==> src/rtl/addr_seq_pkg.sv <==
// Shared types and constants for the playback address sequencer.
package addr_seq_pkg;

    typedef enum logic [1:0] {
        RUN      = 2'd0,
        WAIT_ACK = 2'd1,
        DONE     = 2'd2
    } state_t;

    localparam logic DIR_FWD = 1'b1;
    localparam logic DIR_REV = 1'b0;

endpackage

==> src/rtl/addr_step_calc.sv <==
// Next-address arithmetic for one playback step, with region-edge detection.
module addr_step_calc
    import addr_seq_pkg::*;
#(
    parameter int unsigned ADDR_W = 23,
    parameter int unsigned STEP_W = 4
) (
    input  logic [ADDR_W-1:0] addr,
    input  logic [ADDR_W-1:0] rstart,
    input  logic [ADDR_W-1:0] rend,
    input  logic [STEP_W-1:0] s,
    input  logic              dir,
    output logic [ADDR_W-1:0] next_addr,
    output logic              edge_hit
);

    logic [ADDR_W:0] a_w;
    logic [ADDR_W:0] s_w;
    logic [ADDR_W:0] sum;
    logic [ADDR_W:0] lim;

    // One extra bit so neither addr + s nor start + s can wrap.
    assign a_w = {1'b0, addr};
    assign s_w = (ADDR_W+1)'(s);
    assign sum = a_w + s_w;
    assign lim = {1'b0, rstart} + s_w;

    always_comb begin
        next_addr = addr;
        edge_hit  = 1'b0;
        if (dir == DIR_FWD) begin
            edge_hit  = (sum > {1'b0, rend});
            next_addr = edge_hit ? rstart : ADDR_W'(sum);
        end else begin
            edge_hit  = (a_w < lim);
            next_addr = edge_hit ? rend : ADDR_W'(a_w - s_w);
        end
    end

endmodule

==> src/rtl/addr_seq.sv <==
// Playback address sequencer: steps through a loop region on each sample tick
// and hands every address to the flash reader over a req/ack handshake.
module addr_seq
    import addr_seq_pkg::*;
#(
    parameter int unsigned       ADDR_W    = 23,
    parameter int unsigned       STEP_W    = 4,
    parameter logic [ADDR_W-1:0] DEF_START = '0,
    parameter logic [ADDR_W-1:0] DEF_END   = ADDR_W'('h7FFFF)
) (
    input  logic              clk,
    input  logic              rst,
    input  logic              en,
    input  logic              play,
    input  logic              dir,
    input  logic              loop_mode,
    input  logic              restart,
    input  logic [ADDR_W-1:0] start_addr,
    input  logic [ADDR_W-1:0] end_addr,
    input  logic [STEP_W-1:0] step,
    input  logic              ack,
    output logic              req,
    output logic [ADDR_W-1:0] addr,
    output logic              done,
    output logic              overrun,
    output logic              cfg_err
);

    state_t            state;
    logic [ADDR_W-1:0] rstart;
    logic [ADDR_W-1:0] rend;
    logic [STEP_W-1:0] s_eff;
    logic [ADDR_W-1:0] next_addr;
    logic              edge_hit;
    logic              restart_ok;

    assign s_eff      = (step == '0) ? STEP_W'(1) : step;
    assign restart_ok = (start_addr <= end_addr);
    assign req        = (state == WAIT_ACK);
    assign done       = (state == DONE);

    addr_step_calc #(
        .ADDR_W (ADDR_W),
        .STEP_W (STEP_W)
    ) u_step (
        .addr      (addr),
        .rstart    (rstart),
        .rend      (rend),
        .s         (s_eff),
        .dir       (dir),
        .next_addr (next_addr),
        .edge_hit  (edge_hit)
    );

    always_ff @(posedge clk or negedge rst) begin
        if (!rst) begin
            state   <= RUN;
            addr    <= DEF_START;
            rstart  <= DEF_START;
            rend    <= DEF_END;
            overrun <= 1'b0;
            cfg_err <= 1'b0;
        end else begin
            cfg_err <= 1'b0;
            // Any restart pre-empts the FSM for this cycle; a rejected one only flags.
            if (restart) begin
                if (restart_ok) begin
                    rstart  <= start_addr;
                    rend    <= end_addr;
                    addr    <= (dir == DIR_FWD) ? start_addr : end_addr;
                    overrun <= 1'b0;
                    state   <= RUN;
                end else begin
                    cfg_err <= 1'b1;
                end
            end else begin
                case (state)
                    RUN: begin
                        if (en && play) begin
                            state <= WAIT_ACK;
                        end
                    end
                    WAIT_ACK: begin
                        if (en) begin
                            overrun <= 1'b1;
                        end
                        if (ack) begin
                            if (edge_hit && !loop_mode) begin
                                state <= DONE;
                            end else begin
                                addr  <= next_addr;
                                state <= RUN;
                            end
                        end
                    end
                    DONE: begin
                    end
                    default: state <= RUN;
                endcase
            end
        end
    end

endmodule

==> config.mk <==
export PLATFORM = asap7
export DESIGN_NAME = addr_seq
export DESIGN_NICKNAME = d
export VERILOG_FILES = /design/src/rtl/addr_seq_pkg.sv /design/src/rtl/addr_step_calc.sv /design/src/rtl/addr_seq.sv
export SDC_FILE = /design/constraint.sdc
export NUM_CORES = 1
export LEC_CHECK = 0
export BUFFER_PORTS_ARGS = -buffer_cell BUFx2_ASAP7_75t_R
export CORE_MARGIN = 1
export CORE_UTILIZATION = 60
export CORNER = TC
export DETAILED_ROUTE_END_ITERATION = 6
export PLACE_DENSITY = 0.92
export SLEW_MARGIN = 20
export SYNTH_ARGS = -nofsm -noshare
export SYNTH_HDL_FRONTEND = slang
export SYNTH_SLANG_ARGS = --single-unit
==> constraint.sdc <==
# times in ps, capacitances in fF
create_clock -name clk -period 1715 [get_ports clk]
set_input_delay 257.25 -clock clk [delete_from_list [all_inputs] [get_ports clk]]
set_output_delay 257.25 -clock clk [all_outputs]
set_load 10 [all_outputs]
# Word-level counts from Yosys, hierarchy flattened
# Index checks and enable logic that the tools add are counted.
[totals] output_inout_bits=27 word_cells=54 regBits=73
[classes] eq_ne=7 n_addsub=3 n_mux=23 n_reduce_logical=12 order_cmp=3
[ops] operator="$mux 23" n=9
[ops] operator="$add 23x4->24" n=2
[ops] operator="$gt 24x23->1" n=1
[ops] operator="$lt 23x24->1" n=1
[ops] operator="$le 23x23->1" n=1
[ops] operator="$sub 23x4->23" n=1
[ops] operator="$mux 2" n=5
[ops] operator="$reduce_and 4->1" n=2
[ops] operator="$mux 1" n=7
[ops] operator="$ne 3x3->1 const B" n=2
[ops] operator="$pmux 2 s3" n=1
[ops] operator="$reduce_bool 2->1" n=3
[ops] operator="$logic_not 4->1" n=1
[ops] operator="$mux 4" n=1
[ops] operator="$ne 2x2->1 const B" n=2
[ops] operator="$reduce_and 3->1" n=1
[ops] operator="$eq 2x1->1 const B" n=1
[ops] operator="$eq 2x2->1 const B" n=1
[ops] operator="$logic_and 1x1->1" n=2
[ops] operator="$logic_not 2->1" n=1
[ops] operator="$ne 2x1->1 const B" n=1
[ops] operator="$reduce_and 2->1" n=1
[ops] operator="$logic_not 1->1" n=1

# Logic depth before layout (Yosys ltp)
# Gate-level depths: netlist of run 1.
[depth] depth_word=10 mapped_depth=21 ltp_nobuf=20

# Cells and area by module
# A second synthesis of run 1 with hierarchy kept.
[unflattened] hier_cells=1438 area_unflattened_um2=164.914
[by_module_without_submodules] mod="addr_seq" n_inst=1 area_per_inst_um2=101.214 cells_per_inst=847
[by_module_without_submodules] mod="addr_step_calc" n_inst=1 area_per_inst_um2=63.700 cells_per_inst=591

# Worst setup path after synthesis of run 1
# Ideal clock, no wire load.
[synth_timing] path_type="input-to-reg" from="in step[1]" to="reg addr[22]" path_slack_ps=819.8 stages=21 arrival_ps=866.6 path_buffers=1 setup_ps=28.6 path_cell_list="BUFx6f OR3x1 NAND2x1 AND2x2 MAJx2 MAJx2 INVx1 FAx1 AND4x1 AND4x1 AND2x2 AND3x1 AND3x1 AND3x1 AND4x1 AND3x1 XNOR2x2 OA21x2 AO21x1 AO221x1 AOI221x1"
[synth_between] elab_chain_cells=10 word_cells_on_any_way=18
[synth_rtl] element="start, declared" line_no="addr_seq.sv:20" rtl="input logic [STEP_W-1:0] step,"
[synth_rtl] element="$logic_not 4->1" line_no="addr_seq.sv:37" rtl="assign s_eff = (step == '0) ? STEP_W'(1) : step;"
[synth_rtl] element="$mux 4 *" line_no="addr_seq.sv:37"
[synth_rtl] element="$add 23x4->24 (on tied branches)" line_no="addr_step_calc.sv:26, addr_step_calc.sv:25"
[synth_rtl] element="$lt 23x24->1 / $gt 24x23->1 (equally long branches)" line_no="addr_step_calc.sv:35, addr_step_calc.sv:32"
[synth_rtl] element="$mux 23 (on tied branches)" line_no="addr_step_calc.sv:36, addr_step_calc.sv:33"
[synth_rtl] element="$mux 23" line_no="addr_step_calc.sv:31" rtl="if (dir == DIR_FWD) begin"
[synth_rtl] element="$mux 23" line_no="addr_seq.sv:88" rtl="if (edge_hit && !loop_mode) begin"
[synth_rtl] element="$mux 23" line_no="addr_seq.sv:87" rtl="if (ack) begin"
[synth_rtl] element="$mux 23" line_no="addr_seq.sv:77" rtl="case (state)"
[synth_rtl] element="$mux 23" line_no="addr_seq.sv:66" rtl="if (restart) begin"
[synth_rtl] element="end signal, assigned" line_no="addr_seq.sv:70" rtl="addr <= (dir == DIR_FWD) ? start_addr : end_addr;"
[synth_rtl] element="end signal, assigned" line_no="addr_seq.sv:91" rtl="addr <= next_addr;"
[synth_rtl] element="end, declared" line_no="addr_seq.sv:23" rtl="output logic [ADDR_W-1:0] addr,"
# Every way passes the cells marked *; elsewhere a longest branch is shown, timed or not. The select of a mux whose other input is x is not followed.
# A chain may end at the register's enable or synchronous reset.

# Worst setup path after layout of run 1
[layout_timing] from="in step[3]" to="reg addr[18]"
# The elaborated chain is that of the path after synthesis.

==> results.yml, run 1 <==
run_status:
  outcome: "completed"
global_route:
  grt_overflow_total: 0
  grt_pass1_wl_um: 4940
  first_global_vias: 9624
  grtUsageTotal: 0.135
  grt_max_degree: 92
worst_setup_path:
  crit_required_ps: 1760
  reg2reg_to: "addr[18]$_DFFE_PN0P_"
  worstSetupPathType: "primary input to flop"
  slowest_stage: "NOR2x1"
  end_kind: "flop"
  path_cells: "BUFx2 -> OR3x1 -> AOI21x1 -> INVx1 -> FAx1 -> MAJx2 -> MAJx2 -> AND4x1 -> OA21x2 -> OAI22x1 -> AO221x1 -> MAJx2 -> AO21x1 -> NOR2x1 -> OA211x2 -> OR3x1 -> AOI221x1"
  r2r_setup_slack_ps: 940
  arrival_ps: 965
  rr_worst_depth: 13
  cp_slowest_stage_delay_ps: 130
  crit_top_cell: "MAJx2"
  worst-path-max-fanout: 26
  timing.rr.start: "rstart[4]$_DFFE_PN0P_"
  start_kind: "primary input"
cells_and_area:
  final_nets: 1228
  n_antenna_cell: 0
  fill_cells: 1074
  regArea_um2: 27.7
  fin_cells: 1278
  fin_area_um2: 139
  area_growth_pct: 6.70
  drive_above_1_share: 0.343
  multi_input_area_um2: 91.9
yosys:
  synthTopCellsByArea: "DFFASRHQNx1, XNOR2x2, AO21x1"
  yosys.area.top_type: "DFFASRHQNx1"
  synth.distinct_cells: 48
  synth_warnings: 1
  synth-seq-area-share: 0.213
  synth.most_common_cell: "INVx1"
  ys_seq_elements: 73
  syn_area_per_cell_um2: 0.122
  async_reset_ff_frac: 1.00
  synth_top_area_frac: 0.213
  synth_flop_cell: "DFFASRHQNx1"
  synth_commonest_cells: "INVx1, AO21x1, DFFASRHQNx1, AND3x1, AND2x2"
  synth_area_um2: 130
  synthCells: 1069
clock_tree:
  cts.repair_timing.setup_buffer_count: 0
  cts_tree: "built"
  clk_path_buf_depth: 2
  clkSinkCount: 73
  postCtsHoldBufs: 0
  cts_htree_levels: 3
  cts_buffers: 9
  ctsResizeCount: 0
  clock_latency_ps: 67
  clkTransAtPathRegs_ps: 25
  root_buffer: "BUFx4"
power_and_ir_drop:
  vdd_drop_max_uv: 864
  power_leakage_uw: 0.0964
  p_per_area_nw_per_um2: 3070
run:
  max_cap_viol_count: 0
sta:
  final.setup.worst_slack_ps: 795
  setup_tns_ps: 0
  finClkSkew_ps: 5.00
  rsz0062_at_grt: "no"
  worstMarginPinSlew_ps: 236
  max_freq_mhz: 1090
  period_share: 0.536
  post-route-min-period_ps: 920
  whs_ps: 63.3
  hold_viol: 0
  setup_viol: 0
  final-max-slew-violation-count: 0
  relSlewSlack: 0.262
min_path:
  holdPathStages: 1
  min-delay-path-class: "flop to flop"
  min_to: "state[0]$_DFFE_PN0P_"
  hold_path_startpoint: "state[0]$_DFFE_PN0P_"
route:
  vias_per_cell: 8.72
  wl_per_cell_um: 2.50
  antenna_left: 0
  drt_iter0_drc: 323
  route.detailed.drc: 0
  first_pass_iters: 4
  vias: 11100
  wl_um: 3200
placed_design:
  post-place-ws_ps: 747
  dp_cells: 1263
  place_area_um2: 137
  hpwl_um: 2340
  port_buffers: 84
  place.gp.congestion: 0.605
die:
  start_util: 0.608
  die_w_um: 16.7
  io-pin-count: 85
  core_region_area_um2: 214
  rows: 54
  chipHeight_um: 16.7
  dieArea_um2: 280
worst max path at each step:
stage	start	cells after the start	end
floorplan	step[1]	21	addr[22]$_DFFE_PN0P_
global placement	step[3]	21	addr[22]$_DFFE_PN0P_
detailed placement	step[3]	17	addr[18]$_DFFE_PN0P_
CTS	step[3]	17	addr[18]$_DFFE_PN0P_
global route	step[3]	17	addr[18]$_DFFE_PN0P_
finish	step[3]	17	addr[18]$_DFFE_PN0P_
where the power goes:
group	switching, uW	total (uW)	internal [uW]
clock	19.6	37.1	17.6
sequential	33.4	97.8	64.4
combinational	157	291	134
total	210	426	216
metal layers:
| layer | vias to the layer above | wire (um) | GRT usage |
|---|---|---|---|
| M7 | - | 0 | 0 |
| M6 | 0 | 4 | 0 |
| M5 | 4 | 83 | 0.0301 |
| M4 | 105 | 538 | 0.0320 |
| M3 | 1146 | 1540 | 0.269 |
| M2 | 5945 | 1030 | 0.328 |
| M1 | 3943 | - | - |
registers in the layout (all words and copies together) (netlist names):
name / flops
addr: 23
rend: 23
rstart: 23
state: 2
cfg_err: 1
overrun: 1
per-stage QoR:
stage	utilization	power, uW
detailed placement	0.640	385
global placement	0.640	381
floorplan	-	355
CTS	0.649	421
finish	0.649	426
global route	0.649	437
layout by cell type (no fill, tap or decap), types with 15 or more instances in the layout:
cell type,instances
MAJx2,22
AO221x1,18
OR2x2,15
XOR2x2,20
AO21x1,89
TIEHIx1,73
AND2x2,64
NAND2x1,60
OA21x2,51
OR3x1,57
BUFx2,84
AND4x1,29
DFFASRHQNx1,73
OR4x1,22
OA211x2,33
AOI21x1,29
INVx1,102
AND3x1,67
NOR2x1,48
XNOR2x2,63
area by class of cell:
type | instances | area share
repair buffers | 89 | 0.0476
inverters | 105 | 0.0334
clock buffers | 12 | 0.0110
clock inverters | 3 | 0.00178
multi-input cells | 815 | 0.661
tie cells | 73 | 0.0230
flip-flops and latches | 73 | 0.199
well taps | 108 | 0.0227
kinds of logic (layout without fill, tap and decap cells):
kind of cell	count (synthesis)	after routing	share of synthesized area
simple gates	397	397	0.288
compound gates	308	308	0.286
buf+inv	180	209	0.0815
xor+xnor	84	84	0.104
flops	73	73	0.213
fa+ha+maj	26	26	0.0284
other cells	1	73	0.000336
critical path, delay by kind of cell:
kind	cells	cell delay [ps]
adders and majority gates	4	127
buffers and inverters	2	58
and+or+nand+nor	4	240
AOI/OAI and AO/OA	7	266
No activity file was read; power rests on OpenSTA's default activity.
==> run 2, diff against run 1 <==
Settings changed: ABC_AREA from default to 1, PLACE_DENSITY 0.92 to 0.91.
Clock period 1715 ps to 950 ps, I/O delays scaled along.
==> run 2 against run 1 <==
Combinational power increased by 150%. Sequential power rose by 70%. Register-to-register slack worse by 700 ps. Worst setup slack got worse by 580 ps. Highest routed layer is now M5.
==> results.yml, run 2 <==
power_and_ir_drop:
  vdd_drop_max_uv: 3010
  power_leakage_uw: 0.0966
  total_power_uw: 946
  p_per_area_nw_per_um2: 6160
min_path:
  min-delay-path-class: "flop to flop"
global_route:
  use_m3: 0.291
  grtUsagem4: 0.0309
  grt_pass1_wl_um: 5290
  grt_max_degree: 58
  first_global_vias: 10500
  grtUsagem2: 0.311
  busiest_layer: "M2"
  grt_overflow_total: 0
  grtUsageTotal: 0.136
route:
  drt_iter0_drc: 149
  vias: 11400
  wl_um: 3380
  first_pass_iters: 4
  route.detailed.drc: 0
  antenna_left: 0
  wl_per_cell_um: 2.27
  vias_per_cell: 7.62
sta:
  final.setup.worst_slack_ps: 218
  hold_viol: 0
  period_share: 0.770
  whs_ps: 62.5
  post-route-min-period_ps: 732
  final-max-slew-violation-count: 0
  rsz0062_at_grt: "no"
  max_freq_mhz: 1370
  finClkSkew_ps: 5.39
  setup_viol: 0
  relSlewSlack: 0.205
  worstMarginPinSlew_ps: 254
  setup_tns_ps: 0
cells_and_area:
  final_common_cell: "NOR2x1"
  fin_cells: 1492
  multi_input_area_um2: 102
  area_growth_pct: 7.30
  final_cell_mix: "NOR2x1, INVx1, OAI21x1"
  largestRegisters: "addr: 23 flops, rend: 23 flops, rstart: 23 flops"
  drive_above_1_share: 0.207
  regArea_um2: 27.7
  n_antenna_cell: 0
  fill_cells: 1130
  final_nets: 1437
worst_setup_path:
  reg2reg_to: "addr[11]$_DFFE_PN0P_"
  crit_buf_inv: 3
  arrival_ps: 778
  end_kind: "flop"
  rr_worst_depth: 20
  slowest_stage: "XOR2x2"
  start_kind: "primary input"
  cp_slowest_stage_delay_ps: 38
  r2r_setup_slack_ps: 243
  crit_required_ps: 997
  path_depth: 26
  worstSetupPathType: "primary input to flop"
  worst-path-max-fanout: 6
  cp-endpoint: "addr[22]$_DFFE_PN0P_"
  crit_top_cell: "NAND2x1"
  crit_family: "simple AND/OR/NAND/NOR gates"
  crit_path_start: "step[3]"
  timing.rr.start: "addr[4]$_DFFE_PN0P_"
clock_tree:
  postCtsHoldBufs: 0
  cts_tree: "built"
  ctsResizeCount: 0
  cts_htree_levels: 3
  root_buffer: "BUFx4"
  clkTransAtPathRegs_ps: 24
  cts.repair_timing.setup_buffer_count: 0
  clock_latency_ps: 66
  cts_buffers: 9
  clk_path_buf_depth: 2
  clkSinkCount: 73
yosys:
  synthCells: 1259
  synth.most_common_cell: "NOR2x1"
  synth_top_area_frac: 0.193
  ys_seq_elements: 73
  synth_area_um2: 143
  synth_commonest_cells: "NOR2x1, INVx1, OAI21x1, AOI21x1, NAND2x1"
  syn_area_per_cell_um2: 0.114
  synth-seq-area-share: 0.193
  async_reset_ff_frac: 1.00
  yosys.area.top_type: "DFFASRHQNx1"
  synth_warnings: 1
  synthTopCellsByArea: "DFFASRHQNx1, NOR2x1, OAI21x1"
  synth.distinct_cells: 39
  synth_flop_cell: "DFFASRHQNx1"
die:
  io-pin-count: 85
  core_region_area_um2: 233
  die_w_um: 17.4
  chipHeight_um: 17.4
  start_util: 0.615
  rows: 56
  dieArea_um2: 304
placed_design:
  hpwl_um: 2560
  dp_cells: 1476
  port_buffers: 84
  place.gp.congestion: 0.619
  post-place-ws_ps: 153
run_status:
  outcome: "completed"
run:
  max_cap_viol_count: 0
run 2: changes by cell type in the layout (fill, tap and decap cells not counted), moves of 52 or more:
| cell | delta |
|---|---|
| NAND2x1 | +59 |
| AOI21x1 | +95 |
| INVx1 | +76 |
| XNOR2x2 | -52 |
| NOR2x1 | +146 |
| OAI21x1 | +122 |
run 2: power breakdown:
part           switching [uW]  internal (uW)  total (uW)
combinational             466            247         713
clock                    33.9           32.8        66.7
sequential               48.4            118         166
total                     548            397         946
run 2: area by class of cell:
| class | instances | area share |
|---|---|---|
| multi-input cells | 933 | 0.664 |
| flip-flops and latches | 73 | 0.180 |
| repair buffers | 97 | 0.0473 |
| clock inverters | 1 | 0.000475 |
| clock buffers | 15 | 0.0112 |
| inverters | 188 | 0.0547 |
| well taps | 112 | 0.0213 |
| tie cells | 73 | 0.0208 |
run 2: worst reg2reg max path, delay by kind of cell (launching register included):
kind	cells	stage delay, ps
AOI/OAI and AO/OA	7	239
DFF	1	96
and+or+nand+nor	10	238
buffers and inverters	3	116
run 2: cell families after synthesis:
kind of cell	Yosys count	synth area share
AOI/OAI and AO/OA	422	0.337
xor gates and xnor gates	56	0.0628
adders and majority gates	10	0.0112
buffers and inverters	252	0.0939
DFF	73	0.193
other	1	0.000306
and+or+nand+nor	445	0.302
run 2: worst min-delay path by stage:
stage	start	to	slack [ps]	cells after the start
floorplan	state[1]$_DFFE_PN0P_	state[1]$_DFFE_PN0P_	59	1
global placement	state[1]$_DFFE_PN0P_	state[1]$_DFFE_PN0P_	62	1
detailed placement	state[1]$_DFFE_PN0P_	state[1]$_DFFE_PN0P_	63	1
CTS	state[1]$_DFFE_PN0P_	state[1]$_DFFE_PN0P_	63	1
global route	state[1]$_DFFE_PN0P_	state[1]$_DFFE_PN0P_	66	1
finish	state[1]$_DFFE_PN0P_	state[1]$_DFFE_PN0P_	63	1
run 2: metal layers:
metal	routed length, um	share of wire	vias up
M2	1050	0.31	6071
M5	85	0.025	0
M7	0	0	-
M1	-	-	4249
M3	1710	0.51	976
M4	535	0.16	76
M6	0	0	0
run 2: per-stage QoR:
stage	util	instance area [um^2]
floorplan	-	146
CTS	0.660	153
finish	0.660	153
detailed placement	0.652	152
global placement	0.652	152
global route	0.660	153
==> run 3, diff against run 2 <==
Settings changed: ABC_AREA 1 to 0, PLACE_DENSITY 0.91 to 0.92.
Clock period 950 ps to 700 ps, I/O delays scaled along.
==> run 3 against run 2 <==
Non-clock buffer count increased by 30. Clock power rose by 37%. Global-route usage rose by 0.68 points. Total power up 14%. Clock skew is 0.33 ps lower. First-iteration DRC count rose to 2.7 times the previous value. Sequential power increased by 36%. Clock-buffer cell count fell by 1. Sequential cell count unchanged. Sequential share of layout area is 1.3 points higher. Combinational power rose by 7.2%. Critical endpoint is now addr[14]$_DFFE_PN0P_. Highest routed layer is now M7.
==> results.yml, run 3 (synthesis gave the netlist of run 1 again) <==
clock_tree:
  cts.repair_timing.setup_buffer_count: 0
  cts_htree_levels: 3
  clkTransAtPathRegs_ps: 25
  root_buffer: "BUFx4"
  clkSinkCount: 73
  cts_buffers: 9
  clock_latency_ps: 66
  postCtsHoldBufs: 0
  clk_path_buf_depth: 2
  ctsResizeCount: 0
  cts_tree: "built"
route:
  route.detailed.drc: 0
  m4_length_um: 590
  highest_layer: "M7"
  antenna_left: 0
  wl_um: 3350
  wl_per_cell_um: 2.54
  first_pass_iters: 4
  routed-wl-m3_um: 1640
  drt_iter0_drc: 401
  vias: 11200
  wl_m2_um: 1020
  vias_per_cell: 8.54
worst_setup_path:
  worstSetupPathType: "flop to flop"
  end_kind: "flop"
  crit_required_ps: 757
  worst-path-max-fanout: 17
  start_kind: "flop"
  slowest_stage: "DFFASRHQNx1"
  r2r_setup_slack_ps: 53
  arrival_ps: 703
  path_cells: "INVx1 -> AO222x2 -> AO32x1 -> BUFx3 -> OR2x2 -> AND3x1 -> OR4x1 -> AO32x1 -> OR4x1 -> AO222x2 -> OR5x1 -> NAND3x2 -> BUFx6f -> AND2x2 -> AOI211x1"
  cp_slowest_stage_delay_ps: 82
cells_and_area:
  n_antenna_cell: 0
  fin_area_um2: 143
  fin_util: 0.668
  final_nets: 1266
  largestRegisters: "addr: 23 flops, rend: 23 flops, rstart: 23 flops"
  final_cell_mix: "INVx1, AO21x1, BUFx2"
  drive_above_1_share: 0.367
  area_growth_pct: 9.88
  final_common_cell: "INVx1"
die:
  start_util: 0.608
  dieArea_um2: 280
  io-pin-count: 85
  core_region_area_um2: 214
  rows: 54
  chipHeight_um: 16.7
  die_w_um: 16.7
placed_design:
  place.gp.congestion: 0.627
  hpwl_um: 2490
  post-place-ws_ps: -4.51
  place_area_um2: 141
  port_buffers: 84
sta:
  final.setup.worst_slack_ps: 53.4
  relSlewSlack: 0.297
  post-route-min-period_ps: 647
  setup_viol: 0
  hold_viol: 0
  period_share: 0.924
  worstMarginPinSlew_ps: 225
  finClkSkew_ps: 5.06
  max_freq_mhz: 1550
  final-max-slew-violation-count: 0
  rsz0062_at_grt: "no"
global_route:
  grtUsageTotal: 0.143
  first_global_vias: 9856
  grt_max_degree: 74
  grt_pass1_wl_um: 5170
  grt_overflow_total: 0
run_status:
  outcome: "completed"
min_path:
  min-delay-path-class: "primary input to asynchronous set/reset pin"
power_and_ir_drop:
  power_leakage_uw: 0.103
  p_per_area_nw_per_um2: 7560
  total_power_uw: 1080
  vdd_drop_max_uv: 2250
run:
  max_cap_viol_count: 0
[run 3: layout make-up]
class | count | area [um^2]
inverters | 105 | 4.65
repair buffers | 127 | 10.4
flip-flops and latches | 73 | 27.7
clock buffers | 14 | 1.75
fillers | 1058 | 71.1
tie cells | 73 | 3.19
well taps | 108 | 3.15
multi-input cells | 815 | 92.2
clock inverters | 1 | 0.0729
[run 3: path summary, 6_finish.rpt]
check	start	depth (start not counted)	end
max in group asynchronous	rst	2	rend[1]$_DFFE_PN1P_
min	rst	2	rstart[19]$_DFFE_PN0P_
min reg2reg	state[0]$_DFFE_PN0P_	1	state[0]$_DFFE_PN0P_
min in group clk	end_addr[20]	2	rend[20]$_DFFE_PN0P_
max reg2reg	rstart[2]$_DFFE_PN0P_	15	addr[14]$_DFFE_PN0P_
max	rstart[2]$_DFFE_PN0P_	15	addr[14]$_DFFE_PN0P_
[run 3: metal layers]
layer / global-route usage / vias up
M7: 0 / -
M3: 0.291 / 1242
M2: 0.338 / 5868
M1: - / 4018
M5: 0.0298 / 3
M6: 0 / 2
M4: 0.0382 / 104
[run 3: worst max-delay path: cells and delay by family (launching register included)]
kind                   cells  cell delay, ps
buffers and inverters      3             108
DFF                        1              82
and+or+nand+nor            7             249
AOI/OAI and AO/OA          5             190
[run 3: per-stage QoR]
stage          TNS [ps]  hold slack, ps  cells
6_report              0            54.4   1316
2_1_floorplan     -44.2            59.8   1141
4_1_cts               0            56.7   1316
3_3_place_gp          0            62.5   1301
3_5_place_dp      -21.4            62.3   1301
5_1_grt               0            53.8   1316
[run 3: report_power, final]
part	internal (uW)	switching (uW)	leakage [uW]
clock	46.5	45.2	0.00231
sequential	158	67.7	0.0130
combinational	353	411	0.0879
